## config.mk

```make
export PLATFORM = asap7
export DESIGN_NAME = clk_div_ctrl
export DESIGN_NICKNAME = d
export VERILOG_FILES = /design/src/rtl/clk_div_ctrl.sv
export SDC_FILE = /design/constraint.sdc
export NUM_CORES = 1
export LEC_CHECK = 0
export BUFFER_PORTS_ARGS = -buffer_cell BUFx2_ASAP7_75t_R
export CAP_MARGIN = 20
export CORE_MARGIN = 1
export CORE_UTILIZATION = 43
export CORNER = BC
export DETAILED_ROUTE_END_ITERATION = 8
export SETUP_SLACK_MARGIN = 15.0
export SLEW_MARGIN = 20
export SYNTH_ARGS = -nofsm -noshare
export SYNTH_HDL_FRONTEND = slang
export SYNTH_SLANG_ARGS = --single-unit
```

## constraint.sdc

```tcl
# times in ps, capacitances in fF
create_clock -name clk -period 250 [get_ports clk]
set_input_delay 50 -clock clk [delete_from_list [all_inputs] [get_ports clk]]
set_output_delay 50 -clock clk [all_outputs]
set_load 2 [all_outputs]
```

## src/rtl/clk_div_ctrl.sv

```systemverilog
// rtl/clk_div_ctrl.sv - programmable clock divider with start/stop sequencing and boundary-aligned ratio changes (optional tick counter: CLK_DIV_TICK_CNT_EN)
module clk_div_ctrl #(
    parameter int SEL_W   = 3,
    parameter int CNT_W   = 8,
    parameter int RST_SEL = 2,
    parameter int TCNT_W  = 16
) (
    input  logic              clk,
    input  logic              rst,
    input  logic              start,
    input  logic              stop,
    input  logic              cfg_valid,
    input  logic [SEL_W-1:0]  cfg_sel,
    output logic              cfg_ready,
    output logic              div_clk,
    output logic              tick,
    output logic              busy,
`ifdef CLK_DIV_TICK_CNT_EN
    output logic [TCNT_W-1:0] tick_count,
`endif
    output logic [SEL_W-1:0]  cur_sel
);

    typedef enum logic [1:0] {
        ST_IDLE      = 2'd0,
        ST_RUN       = 2'd1,
        ST_STOP_PEND = 2'd2
    } state_t;

    localparam logic [CNT_W-1:0] CNT_ONE = CNT_W'(1);
    localparam logic [SEL_W-1:0] SEL_RST = SEL_W'(RST_SEL);

    state_t             state_q, state_d;
    logic [CNT_W-1:0]   cnt_q, cnt_d;
    logic [SEL_W-1:0]   cur_sel_q, cur_sel_d;
    logic [SEL_W-1:0]   pend_sel_q, pend_sel_d;
    logic               pend_valid_q, pend_valid_d;
    logic [CNT_W-1:0]   period_last;
    logic               running;
    logic               tick_w;
    logic               cfg_xfer;

    // Terminal count P-1 = 2^(sel+1)-1, i.e. bits [cur_sel:0] set
    always_comb begin
        period_last = '0;
        for (int i = 0; i < CNT_W; i++) begin
            period_last[i] = (i <= int'(cur_sel_q));
        end
    end

    // Outputs are decoded purely from registered state, so no input reaches them combinationally
    always_comb begin
        running   = (state_q != ST_IDLE);
        tick_w    = running && (cnt_q == period_last);
        cfg_ready = (state_q == ST_IDLE) || ((state_q == ST_RUN) && !pend_valid_q);
        cfg_xfer  = cfg_valid && cfg_ready;
        busy      = running;
        tick      = tick_w;
        div_clk   = cnt_q[cur_sel_q];
        cur_sel   = cur_sel_q;
    end

    // Next-state logic: ratio changes and stops only land on the tick cycle
    always_comb begin
        state_d      = state_q;
        cnt_d        = cnt_q;
        cur_sel_d    = cur_sel_q;
        pend_sel_d   = pend_sel_q;
        pend_valid_d = pend_valid_q;

        case (state_q)
            ST_IDLE: begin
                cnt_d        = '0;
                pend_valid_d = 1'b0;
                // A config offered together with start shapes the very first period
                if (cfg_xfer) begin
                    cur_sel_d = cfg_sel;
                end
                if (start && !stop) begin
                    state_d = ST_RUN;
                end
            end

            ST_RUN: begin
                cnt_d = tick_w ? '0 : (cnt_q + CNT_ONE);
                if (tick_w && pend_valid_q) begin
                    cur_sel_d    = pend_sel_q;
                    pend_valid_d = 1'b0;
                end
                // cfg_xfer implies pend_valid_q==0, so this never collides with the apply above
                if (cfg_xfer) begin
                    pend_sel_d   = cfg_sel;
                    pend_valid_d = 1'b1;
                end
                if (stop) begin
                    if (tick_w) begin
                        // Stop lands on a boundary: finish now, and a config accepted
                        // on this same edge takes effect as the stop completes
                        state_d      = ST_IDLE;
                        cnt_d        = '0;
                        pend_valid_d = 1'b0;
                        if (cfg_xfer) begin
                            cur_sel_d = cfg_sel;
                        end
                    end else begin
                        state_d = ST_STOP_PEND;
                    end
                end
            end

            ST_STOP_PEND: begin
                cnt_d = tick_w ? '0 : (cnt_q + CNT_ONE);
                if (tick_w) begin
                    state_d      = ST_IDLE;
                    cnt_d        = '0;
                    pend_valid_d = 1'b0;
                    if (pend_valid_q) begin
                        cur_sel_d = pend_sel_q;
                    end
                end
            end

            default: begin
                state_d      = ST_IDLE;
                cnt_d        = '0;
                pend_valid_d = 1'b0;
            end
        endcase
    end

    // State register; reset also drops any pending config
    always_ff @(posedge clk) begin
        if (rst) begin
            state_q      <= ST_IDLE;
            cnt_q        <= '0;
            cur_sel_q    <= SEL_RST;
            pend_sel_q   <= '0;
            pend_valid_q <= 1'b0;
        end else begin
            state_q      <= state_d;
            cnt_q        <= cnt_d;
            cur_sel_q    <= cur_sel_d;
            pend_sel_q   <= pend_sel_d;
            pend_valid_q <= pend_valid_d;
        end
    end

`ifdef CLK_DIV_TICK_CNT_EN
    localparam logic [TCNT_W-1:0] TCNT_ONE = TCNT_W'(1);
    logic [TCNT_W-1:0] tcnt_q;

    // Tick counter: cleared when a run begins, counts every tick, holds while idle
    always_ff @(posedge clk) begin
        if (rst) begin
            tcnt_q <= '0;
        end else if ((state_q == ST_IDLE) && (state_d == ST_RUN)) begin
            tcnt_q <= '0;
        end else if (tick_w) begin
            tcnt_q <= tcnt_q + TCNT_ONE;
        end
    end

    assign tick_count = tcnt_q;
`else
    logic [TCNT_W-1:0] unused_tcnt;
    assign unused_tcnt = '0;
`endif

endmodule
```

After elaboration in Yosys (flattened, before gate mapping)

Index checks and enable logic that the tools add are counted.

Output and inout bits: 7
Register bits after elaboration: 17

Reduce and logical (&&, ||, !) cells: 14
Equality and inequality tests: 8
Add/sub/neg operators: 1
Magnitude comparators: 8
Multiplexer cells: 25

Operators with widths:

| operator            | number |
|---|---|
| $mux 8              | 3 |
| $mux 3              | 7 |
| $pmux 8 s2          | 1 |
| $le 3x3->1 const A  | 4 |
| $pmux 3 s3          | 1 |
| $add 8x1->8 const B | 1 |
| $eq 8x8->1          | 1 |
| $mux 2              | 4 |
| $ne 2x2->1 const B  | 4 |
| $le 2x3->1 const A  | 2 |
| $mux 1              | 6 |
| $pmux 2 s3          | 1 |
| $logic_and 1x1->1   | 5 |
| $lt 3x4->1 const B  | 1 |
| $reduce_and 4->1    | 1 |
| $bmux 1 s3          | 1 |
| $le 1x3->1 const A  | 1 |
| $reduce_and 3->1    | 1 |
| $reduce_bool 3->1   | 1 |
| $eq 2x1->1 const B  | 1 |
| $eq 2x2->1 const B  | 1 |
| $logic_not 1->1     | 2 |
| $logic_not 2->1     | 1 |
| $ne 2x1->1 const B  | 1 |
| other kinds (4)     | 4 |

Depth between registers and ports, before layout

Gate-level depths: netlist of the first run.

Depth after elaboration: 9
Gate-level depth with buffers: 9
Mapped depth without buffers: 7

Worst setup path after synthesis of the first run

OpenSTA, ideal clock, no wires.

Kind: reg-to-reg
From: register cur_sel_q[1] (netlist: cur_sel[1])
To: register cur_sel_q[2] (netlist: cur_sel[2])
Required time: 235.7 ps
Period minus slack after synthesis: 229.5 ps
Slack: 20.5 ps
Data arrival time: 215.3 ps
Setup time: 14.3 ps
Stages on the path, launching flop included: 9
Cell sequence: DFFHQNx1 -> BUFx6f -> AND4x1 -> AOI211x1 -> OR5x1 -> BUFx6f -> OR4x1 -> OA211x2 -> AOI221x1

Word-level cells in the longest chain between the ends: 9
Elaborated cells on any way between the ends: 17
Classes of those cells: order compare: 7; eq/ne: 2; mux: 5; reduce/logical: 3

Ends and longest elaborated chain:

| item                               | line | text |
|---|---|---|
| start: declaration                 | 35   | `logic [SEL_W-1:0] cur_sel_q, cur_sel_d;` |
| start signal: assignment           | 142  | `cur_sel_q <= cur_sel_d;` |
| $le 1x3->1 (tied with other cells) | 47   | `period_last[i] = (i <= int'(cur_sel_q));` |
| $eq 8x8->1 (*)                     | 54   | `tick_w = running && (cnt_q == period_last);` |
| $logic_and 1x1->1 (*)              | 54   |  |
| $logic_and 1x1->1                  | 86   | `if (tick_w && pend_valid_q) begin` |
| $mux 3                             | 86   |  |
| $mux 3                             | 102  | `if (cfg_xfer) begin` |
| $mux 3                             | 96   | `if (tick_w) begin` |
| $mux 3                             | 95   | `if (stop) begin` |
| $pmux 3 s3                         | 71   | `case (state_q)` |

Every way passes the cells marked *; elsewhere a longest branch is shown, timed or not.
A chain may end at the register's enable or synchronous reset.

Worst setup path in the final report of the first run

From: register cur_sel_q[1] (netlist: cur_sel[1])
To: output tick

Word-level cells in the longest chain between the ends: 3
Elaborated cells on any way between the ends: 9
Classes of those cells: order compare: 7; eq/ne: 1; reduce/logical: 1

Ends and longest elaborated chain:

| item                               | line | text |
|---|---|---|
| $le 1x3->1 (tied with other cells) | 47   |  |
| $eq 8x8->1 (*)                     | 54   |  |
| $logic_and 1x1->1 (*)              | 54   |  |
| end: declaration                   | 16   | `output logic tick,` |

Marked as above.

==> results of run 1 <==
[flip-flops by register name, indices dropped and copies added, names as in the netlist]
register / cells
cnt_q: 8
cur_sel: 3
pend_sel_q: 3
state_q: 2
pend_valid_q: 1
[cells by family (layout without fill, tap and decap cells)]
group,Yosys count,count (layout),share of synthesized area
buffers and inverters,24,54,0.0958
and+or+nand+nor,62,62,0.321
AOI/OAI and AO/OA,46,46,0.297
DFF,17,17,0.269
xor gates and xnor gates,2,2,0.0174
[cell usage after synthesis]
library cell / instances
AOI221x1: 2
AO32x1: 4
DFFHQNx1: 17
AOI211x1: 3
OR5x1: 1
AOI21x1: 3
OR4x1: 5
INVx4: 1
OA211x2: 10
NOR3x1: 1
AOI22x1: 1
BUFx4: 1
AND4x2: 1
AND5x2: 1
AND2x2: 8
OR3x1: 6
NAND2x1: 14
INVx1: 12
AO21x1: 10
OR2x2: 3
AO22x1: 1
OAI21x1: 4
XNOR2x2: 1
AND4x1: 3
OA21x2: 7
AND3x1: 13
XOR2x2: 1
AND5x1: 1
OA31x2: 1
INVx2: 1
BUFx6f: 4
NOR2x1: 5
BUFx2: 4
BUFx5: 1
[layout make-up]
type,instances,area [µm²],share of cell area
flip-flops and latches,17,4.99,0.220
multi-input cells,110,11.9,0.524
well taps,46,1.34,0.0591
inverters,14,0.685,0.0302
repair buffers,36,3.13,0.138
clock buffers,4,0.656,0.0289
[per-layer routing]
metal	track usage	up-vias
M1	-	609
M2	0.143	820
M3	0.137	71
M4	0.0219	7
M5	0.0180	0
M6	0	0
M7	0	-
[worst max-delay path, cell delays in order (launching register included)]
cell,delay (ps)
DFFHQNx1,44
BUFx6f,17
AO21x1,14
AO32x1,22
AO22x1,20
AND4x2,26
AND2x2,16
BUFx3,13
[power by group through the flow]
| stage | clock, mW | sequential (mW) | combinational (mW) |
|---|---|---|---|
| 6_report | 0.106 | 0.111 | 0.0682 |
| 5_1_grt | 0.110 | 0.111 | 0.0709 |
| 4_1_cts | 0.107 | 0.111 | 0.0654 |
| 3_5_place_dp | 0 | 0.115 | 0.0615 |
| 3_3_place_gp | 0 | 0.115 | 0.0611 |
| 2_1_floorplan | 0 | 0.114 | 0.0503 |
[through the flow]
stage	hold slack, ps	util
global route	25.8	0.564
floorplan	45.8	-
finish	26.8	0.564
global placement	55.9	0.512
CTS	26.9	0.540
detailed placement	56.0	0.512
[repair_timing]
action	in CTS	in global routing
cloned	1	1
pin swaps	3	6
endpoints found under the setup margin	5	5
gates resized for setup	4	6
setup buffers	4	7
[how the worst max path moves through the flow]
stage	start	end	slack, ps
after floorplan	cur_sel[1]	cur_sel[2]	20
after global placement	cur_sel[0]	cur_sel[2]	11
after detailed placement	cur_sel[0]	cur_sel[2]	6
after CTS	cur_sel[1]	tick	-7
after global routing	cur_sel[1]	tick	-13
final	cur_sel[1]	tick	-7
==> summary.md, run 1 <==
| Metric | Value |
|---|---|
| Pleak | `15.0 nW` |
| Pre-CTS WS | `6.40 ps` |
| Die height | `8.54 µm` |
| PnR worst setup slack | `-6.98 ps` |
| DR WL/cell | `1.65 µm` |
| Initial Util | `0.458` |
| Dpl hpwl | `280 µm` |
| Max_cap viols | `0` |
| Crit share post-route | `1.03` |
| Synth warn | `1` |
| Leading area contributor after synthesis | `DFFHQNx1` |
| Hold-fix buffers, CTS | `0` |
| H-tree depth | `1` |
| Layout fillers | `between 200 and 250` |
| Ratio of cells with drive above 1 in the final layout | `0.442` |
| I/O pin total | `15` |
| Comb pwr share | `0.240` |
| GRT overflow | `0` |
| Via count | `1507` |
| Wl on M2 | `146 µm` |
| Failing checks | `setup timing` |
| Post-Route WL | `375 µm` |
| Detail Route Antenna Nets | `0` |
| Final Hold Fails | `0` |
| Final nets | `190` |
| Drt drc | `0` |
| Top layer in use | `M5` |
| Core ar. | `40.2 µm²` |
| Fin cells | `227` |
| Clock Path Buffers | `2` |
| All-Layer GR Usage | `0.0659` |
| Post-DR vias/cell | `6.64` |
| First-pass GRT wire length | `600 µm` |
| Worst R2R Path Depth | `10` |
| Finished Cell Area | `22.7 µm²` |
| Type of origin of the critical path | `flop` |
| Worst Path Required | `approximately 200 ps` |
| M3 Wirelength | `192 µm` |
| Reg2reg end | `cur_sel[2]` |
| Internal power | `roughly 0.21 mW` |
| Syn Nets | `159` |
| Design Power | `about 0.28 mW` |
| Clock-pin slew on the worst setup and hold paths | `25 ps` |
| Setup crit end kind | `output port` |
| Area grow syn2layout | `23.2%` |
| PortBufs | `14` |
| DR iter-0 viols | `10` |
| M4 Wirelength | `29 µm` |
| Die X | `8.54 µm` |
| Clk pwr share | `0.372` |
| Setup CP Type | `reg2out` |
| Post-Route Skew | `2.88 ps` |
| Crit Path Max Fanout | `6` |
| Synthesized flop and latch total | `17` |
| Drt pass-1 iters | `2` |
| Total CTS buffers | `3` |
| Switch Pwr | `0.0741 mW` |
| R2R Path Start | `cur_sel[2]` |
| Most common cell after layout, fill and taps aside | `BUFx3` |
| GP Congestion | `slightly above 0.5` |
| Sequential area share after synthesis | `0.269` |
| Mean post-synth cell area | `0.122 µm²` |
| Transition time at the pin with the least slew margin | `73.6 ps` |
| Setup TNS Final | `-6.98 ps` |
| Arr. time, crit path | `about 210 ps` |
| Sequential power share | `0.389` |
| Pwr Density | `12600 nW/µm²` |
| Post-DP Area | `slightly above 20 µm²` |
| Area share of the largest cell type after synthesis | `0.269` |
| Largest net degree at the start of global routing | `14` |
| Fmax | `approximately 3.9 GHz` |
| Area contributors post-synth | `DFFHQNx1 (27%), NAND2x1 (6.7%), OA211x2 (6.3%)` |
| Status | `complete, but fails checks` |
| Synth Cell Area | `approximately 18 µm²` |
| Number of global-route vias before repair | `1424` |
| Unrepaired setup endpoints after global routing | `true` |
| Clock latency on the worst-skew pair | `between 30 and 40 ps` |
| Class of the worst hold path | `in2reg` |
| HP Start | `rst` |
| TritonCTS clock tree | `built` |
| Peak VDD IR | `5350 µV` |
| R2R setup slack | `~16 ps` |
| Hold EP | `state_q[1]` |
| CTS sink cnt | `17` |
| Min cycle time layout | `257 ps` |
| Number of antenna repair diodes | `0` |
| Mapped Cells | `151` |
| Clock root buffer | `BUFx2` |
| Slew headroom | `0.770` |
| Switching share of power | `0.260` |
| Die ar. | `about 73 µm²` |
| Slew Limit Fails | `0` |
| Most frequent cells in the layout | `BUFx3 (20), BUFx2 (16), DFFHQNx1 (15), NAND2x1 (14), AND3x1 (13)` |
| Hold Path Stages | `2` |
| Placed Cells | `between 200 and 250` |
| Setup violators final | `1` |
| Post-synthesis cell type count | `34` |
| Row Count | `23` |
Power figures use the tool's default switching activity.
==> inputs of run 2 (changes only) <==
--- a/config.mk
+++ b/config.mk
@@ -5,7 +5,7 @@
 export SDC_FILE = /design/constraint.sdc
 export NUM_CORES = 1
 export LEC_CHECK = 0
-export BUFFER_PORTS_ARGS = -buffer_cell BUFx2_ASAP7_75t_R
+export BUFFER_PORTS_ARGS = -buffer_cell BUFx4_ASAP7_75t_R
 export CAP_MARGIN = 20
 export CORE_MARGIN = 1
 export CORE_UTILIZATION = 43
==> run 2 against run 1 <==
  * Cell count grew 0.88%
  * Combinational power grew 10%
  * Worst setup slack gained 4.4 ps
  * The flow still finishes with violations (setup timing)
  * Clock power shrank 26%
==> summary.md, run 2 (synthesis gave the netlist of run 1 again) <==
| Metric | Value |
|---|---|
| Status | `complete, but fails checks` |
| Failing checks | `setup timing` |
| Most flops, register | `cnt_q` |
| Worst Path Required | `200 ps (about the same)` |
| Top cell by count, worst path | `BUFx6f` |
| TritonCTS clock tree | `built` |
| Post-DR vias/cell | `6.68 (+0.57%)` |
| Cells along the critical path | `BUFx6f, AO21x1, AO32x1, AO22x1, AND4x2, AND2x4, BUFx6f` |
| Hold-fix buffers, CTS | `0 (unchanged)` |
| Class of the worst hold path | `in2reg` |
| Drt drc | `0 (unchanged)` |
| Row Count | `23 (unchanged)` |
| Number of global-route vias before repair | `1391 (-2.3%)` |
| Most common cell after layout, fill and taps aside | `BUFx3` |
| DR WL/cell | `1.68 µm (+1.8%)` |
| Dpl hpwl | `282 µm (+0.75%)` |
| Clock root buffer | `BUFx2` |
| Type of origin of the critical path | `flop` |
| Post-Route Skew | `2.25 ps (-0.630 ps)` |
| Core ar. | `40.2 µm² (unchanged)` |
| Setup crit end kind | `output port` |
| Detail Route Antenna Nets | `0 (unchanged)` |
| Crit share post-route | `1.01 (-0.0175)` |
| Die X | `8.54 µm (unchanged)` |
| CTS sink cnt | `17 (unchanged)` |
| Most frequent cells in the layout | `BUFx3 (19), DFFHQNx1 (15), NAND2x1 (14), AND3x1 (13), BUFx4 (13)` |
| PortBufs | `14 (unchanged)` |
| Pre-CTS WS | `13.5 ps (+7.15 ps)` |
| Final nets | `192 (+1.1%)` |
| Min cycle time layout | `253 ps (-4.38 ps)` |
| Post-DP Area | `21.1 µm² (+2.3%)` |
| Unrepaired setup endpoints after global routing | `true` |
| Crit Path Max Fanout | `6 (unchanged)` |
| Slew Limit Fails | `0 (unchanged)` |
| GRT overflow | `0 (unchanged)` |
| Slew headroom | `0.768 (-0.00176)` |
| CP peak stage delay | `45 ps (about the same)` |
| Final Hold Fails | `0 (unchanged)` |
| Critical path's top delay family | `compound AO/OA/AOI/OAI gates` |
| WP buf/inv | `2 (unchanged)` |
| Pwr Density | `11500 nW/µm² (-8.4%)` |
| Die ar. | `73.0 µm² (unchanged)` |
| Initial Util | `0.458 (unchanged)` |
| Slowest stage cell, crit path | `DFFHQNx1` |
| H-tree depth | `1 (unchanged)` |
| Total CTS buffers | `3 (unchanged)` |
| Number of antenna repair diodes | `0 (unchanged)` |
| Clock Path Buffers | `2 (unchanged)` |
| DR iter-0 viols | `23 (+13)` |
| Pleak | `15.7 nW (+4.5%)` |
| Transition time at the pin with the least slew margin | `74.1 ps (+0.564 ps)` |
| Largest net degree at the start of global routing | `14 (unchanged)` |
| Post-Route WL | `385 µm (+2.7%)` |
| Clock-pin slew on the worst setup and hold paths | `24 ps (-2 ps)` |
| Setup CP Type | `reg2out` |
| Fmax | `3.96 GHz (+1.7%)` |
| GP Congestion | `0.524 (+1.0%)` |
| Clock latency on the worst-skew pair | `33 ps (about the same)` |
| Via count | `1529 (+1.5%)` |
| Finished Cell Area | `23.0 µm² (+1.4%)` |
| Arr. time, crit path | `203 ps (-4 ps)` |
| Die height | `8.54 µm (unchanged)` |
| PnR worst setup slack | `-2.60 ps (+4.38 ps)` |
| Max reg flops | `8 (unchanged)` |
| Peak VDD IR | `3200 µV (-40%)` |
| First-pass GRT wire length | `639 µm (+6.5%)` |
| All-Layer GR Usage | `0.0702 (+0.00438)` |
| Area grow syn2layout | `24.9%` |
| Drt pass-1 iters | `2 (unchanged)` |
| Setup violators final | `1 (unchanged)` |
| I/O pin total | `15 (unchanged)` |
| Ratio of cells with drive above 1 in the final layout | `0.437 (-0.00483)` |
| Max_cap viols | `0 (unchanged)` |
## run 2: cell count changes in the layout (fill, tap and decap cells not counted)
cell,delta
AND2x2,-1
AND2x4,+1
AND5x1,+1
AND5x2,-1
BUFx12,+1
BUFx2,-12
BUFx24,-1
BUFx3,-1
BUFx4,+13
BUFx6f,+2
INVx1,+1
INVx2,-1
## run 2: layer usage
layer  wire [µm]  vias to the layer above  GRT usage
M7             0                        -          0
M6             0                        0          0
M5             5                        0     0.0149
M4            32                        7     0.0225
M3           185                       80      0.132
M2           161                      829      0.174
M1             -                      613          -
## run 2: repair_timing
action | in CTS | in global routing
setup buffers | 11 | 3
cloned | 1 | 0
gates resized for setup | 6 | 1
hold endpoints to repair | 0 | 0
setup endpoints to repair | 4 | 5
pin swaps | 4 | 16
## run 2: path summary, 6_finish.rpt
path                                 start         end  slack (ps)  cells past startpoint
worst max-delay path            cur_sel[1]        tick          -3                      7
worst max register to register  cur_sel[1]  cur_sel[2]           7                     10
worst min register to register    cnt_q[2]    cnt_q[2]          58                      2
worst min-delay path                   rst  state_q[1]          29                      2
## run 2: cell type report
class	instances	area, µm²
Multi-Input combinational cell	110	11.8
Tap cell	46	1.34
Sequential cell	17	4.99
Fill cell	234	17.2
Timing Repair Buffer	38	3.79
Inverter	14	0.671
Clock buffer	4	0.452
## run 2: worst register-to-register path, stage delays in order, from the launching register on
cell and delay [ps]:
DFFHQNx1 45, BUFx6f 17, AO21x1 14, AO32x1 19, BUFx3 14, BUFx6f 11, AOI22x1 7, OR5x2 45
OR4x1 27, OA211x2 26, AOI221x1 11
## run 2: through the flow
stage	power (mW)	TNS, ps	std cells	util	hold WS (ps)
floorplan	0.165	0	151	-	45.8
global placement	0.180	0	210	0.523	56.2
detailed placement	0.180	0	210	0.523	56.2
CTS	0.263	-1.52	226	0.564	29.2
global route	0.270	-7.86	229	0.572	28.6
finish	0.265	-2.60	229	0.572	29.5
## run 2: report_power, final
group	internal [mW]	leakage (nW)	switching (mW)
clock network	0.0433	0.359	0.0356
registers	0.107	2.85	0.00414
logic	0.0410	12.5	0.0340
total	0.191	15.7	0.0737
==> inputs of run 3 (changes only) <==
--- a/config.mk
+++ b/config.mk
@@ -7,10 +7,11 @@
 export LEC_CHECK = 0
 export BUFFER_PORTS_ARGS = -buffer_cell BUFx4_ASAP7_75t_R
 export CAP_MARGIN = 20
-export CORE_MARGIN = 1
 export CORE_UTILIZATION = 43
 export CORNER = BC
 export DETAILED_ROUTE_END_ITERATION = 8
+export GPL_ROUTABILITY_DRIVEN = 1
+export PLACE_DENSITY_LB_ADDON = 0.3
 export SETUP_SLACK_MARGIN = 15.0
 export SLEW_MARGIN = 20
 export SYNTH_ARGS = -nofsm -noshare
==> run 3 against run 2 <==
  * The run still ends with setup timing unresolved
  * Worst setup slack got worse by 8.1 ps
  * Design area decreased by 3.1%
  * Clock skew decreased by 0.13 ps
==> summary.md, run 3 (synthesis gave the netlist of run 1 again) <==
| Metric | Value |
|---|---|
| Cells along the critical path | `BUFx6f, AO21x1, AO32x1, AO22x1, AND4x2, AND2x4, BUFx6f` |
| Pleak | `14.7 nW (-6.2%)` |
| Fin cells | `222 (-3.1%)` |
| Most flops, register | `cnt_q` |
| Final Hold Fails | `0 (unchanged)` |
| Post-Route Skew | `2.12 ps (-0.132 ps)` |
| Fin util | `0.554 (-0.0178)` |
| Wl on M2 | `145 µm (-9.9%)` |
| Max_cap viols | `0 (unchanged)` |
| H-tree depth | `1 (unchanged)` |
| Pre-CTS WS | `12.5 ps (-1.08 ps)` |
| Post-DP Area | `20.9 µm² (-0.83%)` |
| R2R Path Start | `cur_sel[1]` |
| Slew Limit Fails | `0 (unchanged)` |
| Number of global-route vias before repair | `1416 (+1.8%)` |
| Clock-pin slew on the worst setup and hold paths | `23 ps (about the same)` |
| Drt drc | `0 (unchanged)` |
| HP Start | `rst` |
| CP peak stage delay | `45 ps (about the same)` |
| Post-Route WL | `381 µm (-1.0%)` |
| Peak VDD IR | `3590 µV (+12%)` |
| M4 Wirelength | `38 µm (+19%)` |
| Finished Cell Area | `22.3 µm² (-3.1%)` |
| Row Count | `23 (unchanged)` |
| Clock Path Buffers | `2 (unchanged)` |
| Unrepaired setup endpoints after global routing | `true` |
| Transition time at the pin with the least slew margin | `73.6 ps (-0.549 ps)` |
| Slowest stage cell, crit path | `DFFHQNx1` |
| DR WL/cell | `1.72 µm (+2.1%)` |
| Class of the worst hold path | `in2reg` |
| GRT overflow | `0 (unchanged)` |
| Design Power | `0.240 mW (-9.3%)` |
| Worst Path Required | `200 ps (about the same)` |
| TritonCTS clock tree | `built` |
| DR iter-0 viols | `23 (unchanged)` |
| Top cell by count, worst path | `BUFx6f` |
| Top layer in use | `M5` |
| Final nets | `185 (-3.6%)` |
| Area grow syn2layout | `21.1%` |
| Number of antenna repair diodes | `0 (unchanged)` |
| Arr. time, crit path | `211 ps (+8 ps)` |
| PnR worst setup slack | `-10.7 ps (-8.08 ps)` |
| Crit Path Max Fanout | `7 (+1)` |
| WHS | `29.2 ps (-0.285 ps)` |
| Clock root buffer | `BUFx2` |
| Type of origin of the critical path | `flop` |
| Failing checks | `setup timing` |
| M3 Wirelength | `187 µm (+1.1%)` |
| Placed Cells | `208 (-0.95%)` |
| Most common cell after layout, fill and taps aside | `DFFHQNx1` |
| First-pass GRT wire length | `606 µm (-5.2%)` |
| Post-DR vias/cell | `6.88 (+3.0%)` |
| CTS sink cnt | `17 (unchanged)` |
| All-Layer GR Usage | `0.0665 (-0.00373)` |
| Setup TNS Final | `-10.7 ps (-8.08 ps)` |
| Die ar. | `73.0 µm² (unchanged)` |
| Die X | `8.54 µm (unchanged)` |
| Initial Util | `0.458 (unchanged)` |
| Largest net degree at the start of global routing | `14 (unchanged)` |
| Detail Route Antenna Nets | `0 (unchanged)` |
| Setup violators final | `1 (unchanged)` |
| Pwr Density | `10800 nW/µm² (-6.4%)` |
| Most frequent cells in the layout | `DFFHQNx1 (16), NAND2x1 (14), AND3x1 (13), BUFx4 (13)` |
| Drt pass-1 iters | `2 (unchanged)` |
| PortBufs | `14 (unchanged)` |
| Hold-fix buffers, CTS | `0 (unchanged)` |
| Fmax | `3.84 GHz (-3.1%)` |
| Setup crit end kind | `output port` |
| Slew headroom | `0.770 (+0.00172)` |
| Max reg flops | `8 (unchanged)` |
| Crit share post-route | `1.04 (+0.0323)` |
| Core ar. | `40.2 µm² (unchanged)` |
| Via count | `1527 (-0.13%)` |
| Die height | `8.54 µm (unchanged)` |
| Setup CP Type | `reg2out` |
| I/O pin total | `15 (unchanged)` |
| Clock latency on the worst-skew pair | `33 ps (about the same)` |
| Min cycle time layout | `261 ps (+8.08 ps)` |
| Dpl hpwl | `270 µm (-4.4%)` |
| Ratio of cells with drive above 1 in the final layout | `0.415 (-0.0224)` |
| Status | `complete, but fails checks` |
| Total CTS buffers | `3 (unchanged)` |
| GP Congestion | `0.514 (-2.0%)` |
| CP Launch Point | `cur_sel[1]` |
-- run 3: area by class of cell --
type	instances	area, µm²
multi-input combinational	110	11.8
timing repair buffer	31	3.24
fill	219	17.9
sequential	17	4.97
tap	46	1.34
clock buffer	4	0.292
inverter	14	0.685
-- run 3: path summary, 6_finish.rpt --
kind	slack (ps)	depth (start not counted)	endpoint
worst min-delay path	29	2	state_q[1]
worst min register to register	55	2	cnt_q[2]
worst max register to register	5	10	cur_sel[0]
worst max-delay path	-11	7	tick
-- run 3: repair_timing --
| item | 4_1_cts | 5_1_grt |
|---|---|---|
| gates resized for setup | 7 | 1 |
| endpoints found under the setup margin | 4 | 7 |
| setup buffers | 5 | 3 |
| pin swaps | 3 | 16 |
| cloned | 1 | 1 |
-- run 3: report_power, final --
group	switching (mW)	internal (mW)
clock network	0.0347	0.0214
logic	0.0341	0.0388
registers	0.00426	0.107
-- run 3: worst max-delay path, delay by kind of cell, from the launching register on --
kind                   cells  cell delay (ps)
AND/OR/NAND/NOR            2               49
buffers and inverters      2               29
flip-flops                 1               45
AO/OA/AOI/OAI              3               52
-- run 3: layer usage --
metal / vias to the layer above / global-route usage
M1: 599 / -
M2: 828 / 0.151
M3: 92 / 0.132
M4: 8 / 0.0195
M5: 0 / 0.0211
M6: 0 / 0
M7: - / 0
